`src/rtl/dispatch_operand_stage.sv`:
```
// Dual-issue dispatch/operand stage: resolves register operands with EX/MEM
// forwarding, stalls on load-use, and splits dependent pairs through a one-entry slot.

module dos_operand_mux (
  input  logic        en_i,
  input  logic [4:0]  idx_i,
  input  logic [31:0] rf_data_i,
  input  logic [1:0]  ex_we_i,
  input  logic [1:0]  ex_is_load_i,
  input  logic [4:0]  ex_addr1_i,
  input  logic [4:0]  ex_addr2_i,
  input  logic [31:0] ex_data1_i,
  input  logic [31:0] ex_data2_i,
  input  logic [1:0]  mem_we_i,
  input  logic [4:0]  mem_addr1_i,
  input  logic [4:0]  mem_addr2_i,
  input  logic [31:0] mem_data1_i,
  input  logic [31:0] mem_data2_i,
  output logic [31:0] val_o,
  output logic        load_hit_o
);
  logic live, ex1, ex2, mem1, mem2;

  assign live = en_i && (idx_i != 5'd0);
  assign ex1  = ex_we_i[0]  && (ex_addr1_i  == idx_i);
  assign ex2  = ex_we_i[1]  && (ex_addr2_i  == idx_i);
  assign mem1 = mem_we_i[0] && (mem_addr1_i == idx_i);
  assign mem2 = mem_we_i[1] && (mem_addr2_i == idx_i);

  // Younger producers win: EX lane2 is the newest result in flight.
  always_comb begin
    val_o = 32'd0;
    if (!live)     val_o = 32'd0;
    else if (ex2)  val_o = ex_data2_i;
    else if (ex1)  val_o = ex_data1_i;
    else if (mem2) val_o = mem_data2_i;
    else if (mem1) val_o = mem_data1_i;
    else           val_o = rf_data_i;
  end

  assign load_hit_o = live && ((ex1 && ex_is_load_i[0]) || (ex2 && ex_is_load_i[1]));
endmodule

module dispatch_operand_stage (
  input  logic        clk,
  input  logic        rst,
  input  logic        flush,
  input  logic [1:0]  id_valid,
  output logic        id_ready,
  input  logic [31:0] id_pc1,
  input  logic [31:0] id_pc2,
  input  logic [1:0]  id_src_en1,
  input  logic [1:0]  id_src_en2,
  input  logic [4:0]  id_rj1,
  input  logic [4:0]  id_rk1,
  input  logic [4:0]  id_rj2,
  input  logic [4:0]  id_rk2,
  input  logic [4:0]  id_rd1,
  input  logic [4:0]  id_rd2,
  input  logic [1:0]  id_rd_we,
  output logic [1:0]  reg_read_en1,
  output logic [1:0]  reg_read_en2,
  output logic [4:0]  reg_read_addr1_1,
  output logic [4:0]  reg_read_addr1_2,
  output logic [4:0]  reg_read_addr2_1,
  output logic [4:0]  reg_read_addr2_2,
  input  logic [31:0] reg_read_data1_1,
  input  logic [31:0] reg_read_data1_2,
  input  logic [31:0] reg_read_data2_1,
  input  logic [31:0] reg_read_data2_2,
  input  logic [1:0]  ex_fwd_we,
  input  logic [4:0]  ex_fwd_addr1,
  input  logic [4:0]  ex_fwd_addr2,
  input  logic [31:0] ex_fwd_data1,
  input  logic [31:0] ex_fwd_data2,
  input  logic [1:0]  ex_fwd_is_load,
  input  logic [1:0]  mem_fwd_we,
  input  logic [4:0]  mem_fwd_addr1,
  input  logic [4:0]  mem_fwd_addr2,
  input  logic [31:0] mem_fwd_data1,
  input  logic [31:0] mem_fwd_data2,
  input  logic        ex_ready,
  output logic [1:0]  ex_valid,
  output logic [31:0] ex_pc1,
  output logic [31:0] ex_pc2,
  output logic [31:0] ex_src1_1,
  output logic [31:0] ex_src1_2,
  output logic [31:0] ex_src2_1,
  output logic [31:0] ex_src2_2,
  output logic [4:0]  ex_rd1,
  output logic [4:0]  ex_rd2,
  output logic [1:0]  ex_rd_we
);
  typedef enum logic {PAIR = 1'b0, SPLIT = 1'b1} state_e;

  state_e           state_q;
  logic             slot_v_q, slot_rd_we_q;
  logic [31:0]      slot_pc_q;
  logic [1:0]       slot_src_en_q;
  logic [4:0]       slot_rj_q, slot_rk_q, slot_rd_q;

  logic [1:0]       ex_valid_q, ex_rd_we_q;
  logic [1:0][31:0] ex_pc_q;
  logic [3:0][31:0] ex_src_q;
  logic [1:0][4:0]  ex_rd_q;

  // Presented lanes: in SPLIT the held instruction takes lane1 and lane2 is idle.
  logic        split, v1, v2, we1, dep, hazard, issue;
  logic [31:0] pc1;
  logic [1:0]  en1;
  logic [4:0]  rj1, rk1, rd1;

  assign split = (state_q == SPLIT);
  assign v1    = split ? slot_v_q      : id_valid[0];
  assign pc1   = split ? slot_pc_q     : id_pc1;
  assign en1   = split ? slot_src_en_q : id_src_en1;
  assign rj1   = split ? slot_rj_q     : id_rj1;
  assign rk1   = split ? slot_rk_q     : id_rk1;
  assign rd1   = split ? slot_rd_q     : id_rd1;
  assign we1   = split ? slot_rd_we_q  : id_rd_we[0];
  assign v2    = ~split & id_valid[1];

  assign reg_read_en1     = en1 & {2{v1}};
  assign reg_read_en2     = id_src_en2 & {2{v2}};
  assign reg_read_addr1_1 = rj1;
  assign reg_read_addr1_2 = rk1;
  assign reg_read_addr2_1 = id_rj2;
  assign reg_read_addr2_2 = id_rk2;

  logic [3:0]       op_en, op_hit;
  logic [3:0][4:0]  op_idx;
  logic [3:0][31:0] op_rf, op_val;

  assign op_en  = {reg_read_en2, reg_read_en1};
  assign op_idx = {id_rk2, id_rj2, rk1, rj1};
  assign op_rf  = {reg_read_data2_2, reg_read_data2_1, reg_read_data1_2, reg_read_data1_1};

  for (genvar g = 0; g < 4; g++) begin : g_op
    dos_operand_mux u_mux (
      .en_i         (op_en[g]),
      .idx_i        (op_idx[g]),
      .rf_data_i    (op_rf[g]),
      .ex_we_i      (ex_fwd_we),
      .ex_is_load_i (ex_fwd_is_load),
      .ex_addr1_i   (ex_fwd_addr1),
      .ex_addr2_i   (ex_fwd_addr2),
      .ex_data1_i   (ex_fwd_data1),
      .ex_data2_i   (ex_fwd_data2),
      .mem_we_i     (mem_fwd_we),
      .mem_addr1_i  (mem_fwd_addr1),
      .mem_addr2_i  (mem_fwd_addr2),
      .mem_data1_i  (mem_fwd_data1),
      .mem_data2_i  (mem_fwd_data2),
      .val_o        (op_val[g]),
      .load_hit_o   (op_hit[g])
    );
  end

  assign hazard = |op_hit;
  assign dep    = ~split && (id_valid == 2'b11) && id_rd_we[0] && (id_rd1 != 5'd0) &&
                  ((id_src_en2[0] && (id_rd1 == id_rj2)) || (id_src_en2[1] && (id_rd1 == id_rk2)));
  assign issue  = ex_ready && !hazard;
  assign id_ready = !flush && !split && issue;

  always_ff @(posedge clk or posedge rst) begin
    if (rst) begin
      state_q       <= PAIR;
      slot_v_q      <= 1'b0;
      slot_pc_q     <= '0;
      slot_src_en_q <= '0;
      slot_rj_q     <= '0;
      slot_rk_q     <= '0;
      slot_rd_q     <= '0;
      slot_rd_we_q  <= 1'b0;
      ex_valid_q    <= '0;
      ex_pc_q       <= '0;
      ex_src_q      <= '0;
      ex_rd_q       <= '0;
      ex_rd_we_q    <= '0;
    end else if (flush) begin
      state_q    <= PAIR;
      slot_v_q   <= 1'b0;
      ex_valid_q <= '0;
    end else if (ex_ready) begin
      if (hazard) begin
        ex_valid_q <= '0;
      end else begin
        ex_valid_q <= {v2 & ~dep, v1};
        ex_pc_q    <= {id_pc2, pc1};
        ex_src_q   <= op_val;
        ex_rd_q    <= {id_rd2, rd1};
        ex_rd_we_q <= {id_rd_we[1], we1};
        if (dep) begin
          state_q       <= SPLIT;
          slot_v_q      <= 1'b1;
          slot_pc_q     <= id_pc2;
          slot_src_en_q <= id_src_en2;
          slot_rj_q     <= id_rj2;
          slot_rk_q     <= id_rk2;
          slot_rd_q     <= id_rd2;
          slot_rd_we_q  <= id_rd_we[1];
        end else if (split) begin
          state_q  <= PAIR;
          slot_v_q <= 1'b0;
        end
      end
    end
  end

  assign ex_valid  = ex_valid_q;
  assign ex_pc1    = ex_pc_q[0];
  assign ex_pc2    = ex_pc_q[1];
  assign ex_src1_1 = ex_src_q[0];
  assign ex_src1_2 = ex_src_q[1];
  assign ex_src2_1 = ex_src_q[2];
  assign ex_src2_2 = ex_src_q[3];
  assign ex_rd1    = ex_rd_q[0];
  assign ex_rd2    = ex_rd_q[1];
  assign ex_rd_we  = ex_rd_we_q;
endmodule

```
`config.mk`:
```
export PLATFORM = asap7
export DESIGN_NAME = dispatch_operand_stage
export DESIGN_NICKNAME = d
export VERILOG_FILES = /design/src/rtl/dispatch_operand_stage.sv
export SDC_FILE = /design/constraint.sdc
export NUM_CORES = 1
export LEC_CHECK = 0
export CAP_MARGIN = 25
export CORE_MARGIN = 2
export CORE_UTILIZATION = 30
export CORNER = WC
export DETAILED_ROUTE_END_ITERATION = 6
export DONT_BUFFER_PORTS = 1
export GPL_TIMING_DRIVEN = 0
export PLACE_DENSITY_LB_ADDON = 0.15
export SYNTH_ARGS = -nofsm -noshare
export SYNTH_HDL_FRONTEND = slang
export SYNTH_HIERARCHICAL = 1
export SYNTH_MINIMUM_KEEP_SIZE = 0
export SYNTH_SLANG_ARGS = --single-unit
```
`constraint.sdc`:
```
# times in ps, capacitances in fF
create_clock -name clk -period 1490 [get_ports clk]
set_input_delay 223.5 -clock clk [delete_from_list [all_inputs] [get_ports clk]]
set_output_delay 223.5 -clock clk [all_outputs]
set_load 0.5 [all_outputs]
```
==> results.cfg, run 1 <==
[setup_path]
crit_path_max_fanout = 10
crit_required_ps = 1267
setup.worst_path.end_class = output port
crit_path_start_kind = flip-flop
path_class = flip-flop to output port
arrival_ps = 1173
reg2reg_slack_ps = 342

[sta]
rsz0062_at_grt = false
fin_skew_ps = 14.9
setup_tns_ps = 0
slew_headroom_pct = 46.9
fin_crit_sh_pct = 93.7
fin_ws_ps = 93.4
tightest_slew_ps = 170
fmax_ghz = 0.716
slew_viol_final = 0
hold_viol_final = 0
period_minus_slack_ps = 1397
setup_viol = 0

[cts]
numCtsBuffers = 19
clk_path_buf_depth = 3
clk_latency_ps = 135
cts_setup_buffers = 0
numClockSinks = 258
htree_levels = 1
ctsHoldBuffers = 0
post_cts_resized = 0
cts-root-buf = BUFx8
clkSlewWorstSetupHoldPaths_ps = 24
cts_tree = built

[place]
gp_congestion = 0.643
post-place-ws_ps = 243
port_buffers = 0
dpl-instance-area_um2 = 327
dp_hpwl_um = 11100

[min_path]
holdCritPathClass = input pin to asynchronous set/reset pin

[finish]
multiInputGateArea_um2 = 159
diodes = 0
syn_to_final_growth_pct = 9.87
regArea_um2 = 97.8
postLayoutCoreUtil_pct = 33.4
fin_nets = 2996
final_area_um2 = 335
drive_above_1_share_pct = 49.7
fillers = 4828

[logic_synthesis]
syn_area_per_cell_um2 = 0.131
syn_area_um2 = 305
ys.warnings.count = 36
netlist-cell-type-count = 37
seq_area_frac_synth_pct = 32.1
synthCells = 2323
synth-seq-cells = 258

[die]
fp.dieArea_um2 = 1290
die_h_um = 35.9
io_pins = 619
core_area_um2 = 1000
rows = 117
start_util_pct = 30.4
die-width_um = 35.9

[drt]
vias_per_cell = 8.70
wl_per_cell_um = 4.65
vias = 25400
drcViolationCount = 0
wirelength_um = 13500
first_iter_violations = 973
firstDrtPassIters = 5
ant_nets = 0

[pwr]
powerDensity_nw_per_um2 = 1360
peakVddDrop_mv = 0.775
leakagePower_nw = 3970

[global_route]
grt_max_degree = 38
m4_usage_pct = 7.33
grtUsagem3_pct = 21.3
groute.usage.overall_pct = 11.9
top_usage_layer = M2
grt-ovfl-total = 0
m2_usage_pct = 23.9
grt_pass1_vias = 21900
grt_pass1_wl_um = 17600

[outcome]
status = finished clean

[flow_run]
cap_violations = 0
==> final cells by class <==
| cell class | instances | share of cell area (%) |
|---|---|---|
| flip-flops and latches | 258 | 29.2 |
| repair buffers | 7 | 0.670 |
| tie cells | 258 | 3.37 |
| plain buffers | 334 | 10.4 |
| clock buffers | 27 | 2.03 |
| inverters | 309 | 4.12 |
| clock inverters | 7 | 0.365 |
| multi-input cells | 1421 | 47.3 |
| well taps | 293 | 2.55 |
==> worst paths after layout <==
path,cells past startpoint,to,startpoint
worst max-delay path,17,id_ready,split
min in group clk,1,ex_rd1[0],ex_rd1[0]
worst min register to register,1,ex_rd1[0],ex_rd1[0]
max in group asynchronous,4,slot_rd_q[0],rst
worst max register to register,17,ex_src1_1[7],split
worst min-delay path,1,ex_src2_2[27],rst
==> cells in the final DEF (no fill, tap or decap), types with 5 or more instances in the layout <==
cell,n
AND2x2,150
AND4x1,7
AO21x1,65
AO221x1,256
AO222x2,12
AO22x1,16
AO32x1,6
AOI21x1,38
BUFx16f,23
BUFx2,188
BUFx5,5
BUFx6f,138
BUFx8,6
DFFASRHQNx1,258
INVx1,300
INVx4,7
NAND2x1,58
NAND2x2,5
NOR2x1,6
NOR3x1,8
OA211x2,166
OA21x2,356
OA222x2,8
OAI21x1,12
OR2x2,166
OR3x1,9
OR4x1,12
TIEHIx1,258
XNOR2x2,46
==> Yosys cell counts (all sizes together) <==
cell	number	area share, %
OA21	356	12
AND3	4	0.11
AND4	7	0.23
NOR2	6	0.17
AOI22	4	0.19
AO32	6	0.23
OR4	16	0.55
NOR3	8	0.42
AO21	65	1.9
OR3	9	0.26
AO222	12	0.69
AOI21	38	1.5
AND5	1	0.038
INV	309	4.5
DFFASRHQN	258	32
AO22	16	0.69
OAI21	12	0.46
XNOR2	46	2.4
OA222	8	0.46
OA211	166	6.3
XOR2	4	0.21
NAND2	63	1.9
OR5	1	0.038
AND2	151	4.3
TIEHI	1	0.014
BUF	334	11
OR2	166	4.8
AO221	256	12
==> cells by family after synthesis <==
family	Yosys count	share of synthesized area [%]
buf+inv	643	15.9
compound gates	939	36.5
simple gates	432	12.8
flops	258	32.1
other cells	1	0.0143
xor+xnor	50	2.63
==> report_power, final <==
part,switching [W],leakage (nW),internal (W)
clock,0.0000662,158,0.0000770
combinational,0.0000653,3200,0.0000806
sequential,0.00000797,618,0.000156
total,0.000139,3970,0.000314
==> metrics by stage <==
| stage | hold slack, ps | power, W | instances |
|---|---|---|---|
| after detailed placement | 84.5 | 0.000318 | 2880 |
| final | 79.3 | 0.000457 | 2914 |
| after global routing | 73.1 | 0.000474 | 2914 |
| after floorplan | 80.7 | 0.000295 | 2580 |
| after global placement | 84.2 | 0.000318 | 2873 |
| after CTS | 70.0 | 0.000461 | 2914 |
==> state kept, by name, indices dropped and copies added (netlist names), 5 cells and up <==
name	flops
ex_src2_1	32
ex_pc1	32
ex_rd1	5
ex_rd2	5
ex_src2_2	32
ex_src1_2	32
slot_rk_q	5
slot_pc_q	32
ex_pc2	32
slot_rj_q	5
slot_rd_q	5
ex_src1_1	32
==> routing by layer <==
layer / wire [um] / vias up
M1: - / 8430
M2: 4520 / 14000
M3: 5530 / 2321
M4: 2060 / 579
M5: 1410 / 14
M6: 8 / 6
M7: 0 / -
==> critical path, cell delays in order, from the launching register on <==
cell         delay (ps)
DFFASRHQNx1         105
BUFx2                62
INVx1                46
BUFx2                64
AO21x1              106
XNOR2x2              83
NAND2x1              28
OR3x1                33
NOR2x1               50
BUFx2                68
AO22x1               46
AND2x2               34
NOR2x1               22
AND4x1               48
BUFx3                46
BUFx3                67
BUFx2                73
AND2x2               47
No activity file was read; power rests on OpenSTA's default activity.
==> run 2, diff against run 1 <==
- CORE_MARGIN: 2 -> 1
- HOLD_SLACK_MARGIN: not set -> 5.0
==> results.cfg, run 2 (synthesis gave the netlist of run 1 again) <==
[outcome]
status = finished clean

[drt]
vias = 25200
ant_nets = 0
wirelength_um = 12900
first_iter_violations = 882
drcViolationCount = 0
wl_per_cell_um = 4.44
vias_per_cell = 8.64
firstDrtPassIters = 5

[place]
dp_cells = 2880
port_buffers = 0
dpl-instance-area_um2 = 327
gp_congestion = 0.641
dp_hpwl_um = 10400

[sta]
rsz0062_at_grt = false
slew_viol_final = 0
slew_headroom_pct = 49.8
hold_slack_ps = 83.1
setup_viol = 0
fin_crit_sh_pct = 92.7
fin_skew_ps = 15.7
setup_tns_ps = 0
tightest_slew_ps = 161
fmax_ghz = 0.724
period_minus_slack_ps = 1381
hold_viol_final = 0

[global_route]
grt_max_degree = 38
grt-ovfl-total = 0
grt_pass1_vias = 21800
groute.usage.overall_pct = 12.9
m2_usage_pct = 27.2
grt_pass1_wl_um = 17000
grtUsagem3_pct = 23.1
m4_usage_pct = 7.21
top_usage_layer = M2

[pwr]
finalPower_w = 0.000459
switching_power_w = 0.000139
leakagePower_nw = 3970
combPwrFrac_pct = 32.4
clkPwrFrac_pct = 31.6
intPower_w = 0.000316
p_sw_share_pct = 30.3
powerDensity_nw_per_um2 = 1370
seqPwrFrac_pct = 36.0
peakVddDrop_mv = 0.980

[cts]
ctsHoldBuffers = 0
numClockSinks = 258
clk_latency_ps = 135
cts_tree = built
post_cts_resized = 0
htree_levels = 1
clkSlewWorstSetupHoldPaths_ps = 23
cts_setup_buffers = 0
clk_path_buf_depth = 3
numCtsBuffers = 19
cts-root-buf = BUFx8

[die]
die_h_um = 33.9
die-width_um = 33.9
core_area_um2 = 1010
rows = 117
start_util_pct = 30.3
io_pins = 619
fp.dieArea_um2 = 1150

[min_path]
holdCritPathClass = flip-flop to flip-flop

[setup_path]
path_class = flip-flop to output port
crit_path_max_incr_delay_ps = 105
crit_path_max_fanout = 10
cp_slowest_cell = DFFASRHQNx1
arrival_ps = 1158
crit_required_ps = 1267
setup.worst_path.end_class = output port
crit_top_cell = BUFx2
reg2reg_slack_ps = 350
crit_path_start_kind = flip-flop
crit_chain = BUFx2, INVx1, BUFx2, AO21x1, INVx1, AO22x1, OR3x1, NOR2x1, BUFx2, AO22x1, AND2x2, NOR2x1, AND4x1, BUFx3, BUFx3, BUFx2, AND2x2

[finish]
diodes = 0
final_area_um2 = 335
mostFrequentLayoutCells = OA21x2 (356), INVx1 (300), DFFASRHQNx1 (258), TIEHIx1 (258), AO221x1 (256)
final_cells = 2914
fin_nets = 2996
final_common_cell = OA21x2
syn_to_final_growth_pct = 9.89
drive_above_1_share_pct = 49.7

[flow_run]
cap_violations = 0
-- run 2: final timing paths --
check / start / end / depth (start not counted)
worst max-delay path: split / id_ready / 17
worst min-delay path: ex_pc1[30] / ex_pc1[30] / 1
worst max register to register: split / ex_src1_2[9] / 17
worst min register to register: ex_pc1[30] / ex_pc1[30] / 1
max in group asynchronous: rst / ex_pc2[1] / 4
min in group asynchronous: rst / ex_src2_2[24] / 1
-- run 2: area by class of cell --
type                            instances  area [um2]
Tap cell                              293        8.54
Buffer                                334        34.8
Inverter                              309        13.8
Clock buffer                           27        6.97
Fill cell                            4927         671
Clock inverter                          7        1.14
Sequential cell                       258        97.8
Tie cell                              258        11.3
Multi-Input combinational cell       1421         159
Timing Repair Buffer                    7        2.25
-- run 2: metal layers --
layer  wire length, um  part of all wire (%)
M5                1160                   9.0
M3                5390                    42
M6                   3                 0.023
M2                4440                    34
M4                1930                    15
M7                  14                  0.11
-- run 2: per-stage QoR --
step / util [%] / setup slack, ps
after global placement: 32.3 / -440
after global routing: 33.3 / 51.8
after CTS: 33.3 / 85.4
after detailed placement: 32.5 / 235
after floorplan: - / 12.6
final: 33.3 / 109
-- run 2: critical path, delay by kind of cell, from the launching register on --
family | cells | cell delay (ps)
buffers and inverters | 8 | 468
AND/OR/NAND/NOR | 6 | 236
AO/OA/AOI/OAI | 3 | 199
flip-flops | 1 | 105
-- run 2: power groups by stage --
stage / Clock, W / Combinational [W] / Sequential (W)
after CTS: 0.000148 / 0.000149 / 0.000165
final: 0.000145 / 0.000149 / 0.000165
after floorplan: 0 / 0.000126 / 0.000169
after global routing: 0.000153 / 0.000156 / 0.000166
after detailed placement: 0 / 0.000149 / 0.000168
after global placement: 0 / 0.000146 / 0.000171
==> run 3, diff against run 2 <==
- CORE_ASPECT_RATIO: not set -> 0.5
- RECOVER_POWER: not set -> 50
==> results.cfg, run 3 (synthesis gave the netlist of run 1 again) <==
[outcome]
status = complete, but fails checks
violations = slew limit

[drt]
drcViolationCount = 0
vias = 25200
wl_per_cell_um = 4.43
routed-wl-m4_um = 1240
wirelength_um = 12500
drt-m2-wl_um = 4400
first_iter_violations = 787
wl_m3_um = 5630
vias_per_cell = 8.90
ant_nets = 0
firstDrtPassIters = 4

[die]
io_pins = 619
fp.dieArea_um2 = 1160
core_area_um2 = 1010
die-width_um = 47.1
die_h_um = 24.5
rows = 83
start_util_pct = 30.2

[sta]
fmax_ghz = 0.748
hold_slack_ps = 83.7
tightest_slew_ps = 405
rsz0062_at_grt = false
setup_viol = 0
fin_skew_ps = 12.5
slew_headroom_pct = -26.6
period_minus_slack_ps = 1336
slew_viol_final = 29
hold_viol_final = 0
fin_crit_sh_pct = 89.7

[cts]
cts-root-buf = BUFx16f
cts_setup_buffers = 0
htree_levels = 1
clk_path_buf_depth = 3
clkSlewWorstSetupHoldPaths_ps = 26
ctsHoldBuffers = 0
numCtsBuffers = 18
numClockSinks = 258
cts_tree = built
clk_latency_ps = 113
post_cts_resized = 0

[place]
dp_cells = 2796
port_buffers = 0
gp_congestion = 0.604
dp_hpwl_um = 9590

[pwr]
finalPower_w = 0.000482
powerDensity_nw_per_um2 = 1450
peakVddDrop_mv = 0.887
leakagePower_nw = 3970

[global_route]
groute.usage.overall_pct = 12.4
grt-ovfl-total = 0
grt_pass1_wl_um = 16700
grt_pass1_vias = 21500
grt_max_degree = 38

[setup_path]
cp_slowest_cell = DFFASRHQNx1
setup.worst_path.end_class = output port
crit_path_max_incr_delay_ps = 106
arrival_ps = 1113
crit_path_max_fanout = 10
r2r_end = ex_src2_2[31]
setup.worst_path.end = id_ready
regToRegStartpoint = split
crit_path_start_kind = flip-flop
path_class = flip-flop to output port
startpoint = split
crit_chain = BUFx2, INVx1, BUFx2, AO21x1, INVx2, AO222x2, OR3x1, NOR2x1, BUFx2, AO22x1, AND2x2, NOR2x1, AND4x1, BUFx3, BUFx3, BUFx2, AND2x2
crit_required_ps = 1267
reg2reg_depth = 17
crit_top_cell = BUFx2
reg2reg_slack_ps = 365

[finish]
regArea_um2 = 97.8
multiInputGateArea_um2 = 159
final_cells = 2827
final_common_cell = OA21x2
fillers = 4929
drive_above_1_share_pct = 49.6
postLayoutCoreUtil_pct = 32.9
fin_nets = 2996
syn_to_final_growth_pct = 9.00
diodes = 0
mostFrequentLayoutCells = OA21x2 (356), INVx1 (301), DFFASRHQNx1 (258), TIEHIx1 (258), AO221x1 (256)

[flow_run]
cap_violations = 0

[min_path]
worstHoldStart = ex_pc1[3]
holdCritPathClass = flip-flop to flip-flop
## run 3: changes by cell type in the layout (fill, tap and decap cells not counted), sizes merged
cell	previous run	this run
INV	314	315
BUF	368	365
## run 3: cell type report
type	instances	share of cell area [%]
Tap cell	208	1.82
Clock buffer	23	2.51
Sequential cell	258	29.4
Clock inverter	8	0.364
Inverter	309	4.14
Timing Repair Buffer	8	0.175
Buffer	334	10.5
Tie cell	258	3.39
Multi-Input combinational cell	1421	47.7
## run 3: worst min path at each step
stage                  to  slack [ps]  cells past startpoint
6_report        ex_pc1[3]          84                      1
3_3_place_gp   ex_pc1[27]          84                      1
5_1_grt        ex_pc1[14]          86                      1
2_1_floorplan   ex_pc1[0]          81                      1
3_5_place_dp   ex_pc1[16]          85                      1
4_1_cts        ex_pc1[16]          85                      1
## run 3: routing by layer
metal | share of wire (%) | GRT usage (%)
M5 | 10 | 6.73
M2 | 35 | 26.1
M3 | 45 | 24.0
M4 | 9.9 | 4.39
M7 | 0 | 0
M6 | 0.056 | 0.0318
## run 3: metrics by stage
| step | TNS (ps) | setup WS, ps | cell area, um2 |
|---|---|---|---|
| 4_1_cts | 0 | 151 | 335 |
| 2_1_floorplan | 0 | 12.6 | 316 |
| 5_1_grt | 0 | 108 | 332 |
| 3_5_place_dp | 0 | 279 | 325 |
| 3_3_place_gp | -131375 | -555 | 322 |
| 6_report | 0 | 154 | 332 |
## run 3: worst max-delay path: cells and delay by family, from the launching register on
family | cells | cell delay, ps
buffers and inverters | 8 | 455
DFF | 1 | 106
and+or+nand+nor | 6 | 239
AOI/OAI and AO/OA | 3 | 190
## run 3: power by group
group	internal, W	switching, W	total [W]
Combinational	0.0000795	0.0000645	0.000147
Clock	0.000102	0.0000676	0.000169
Sequential	0.000156	0.00000787	0.000165
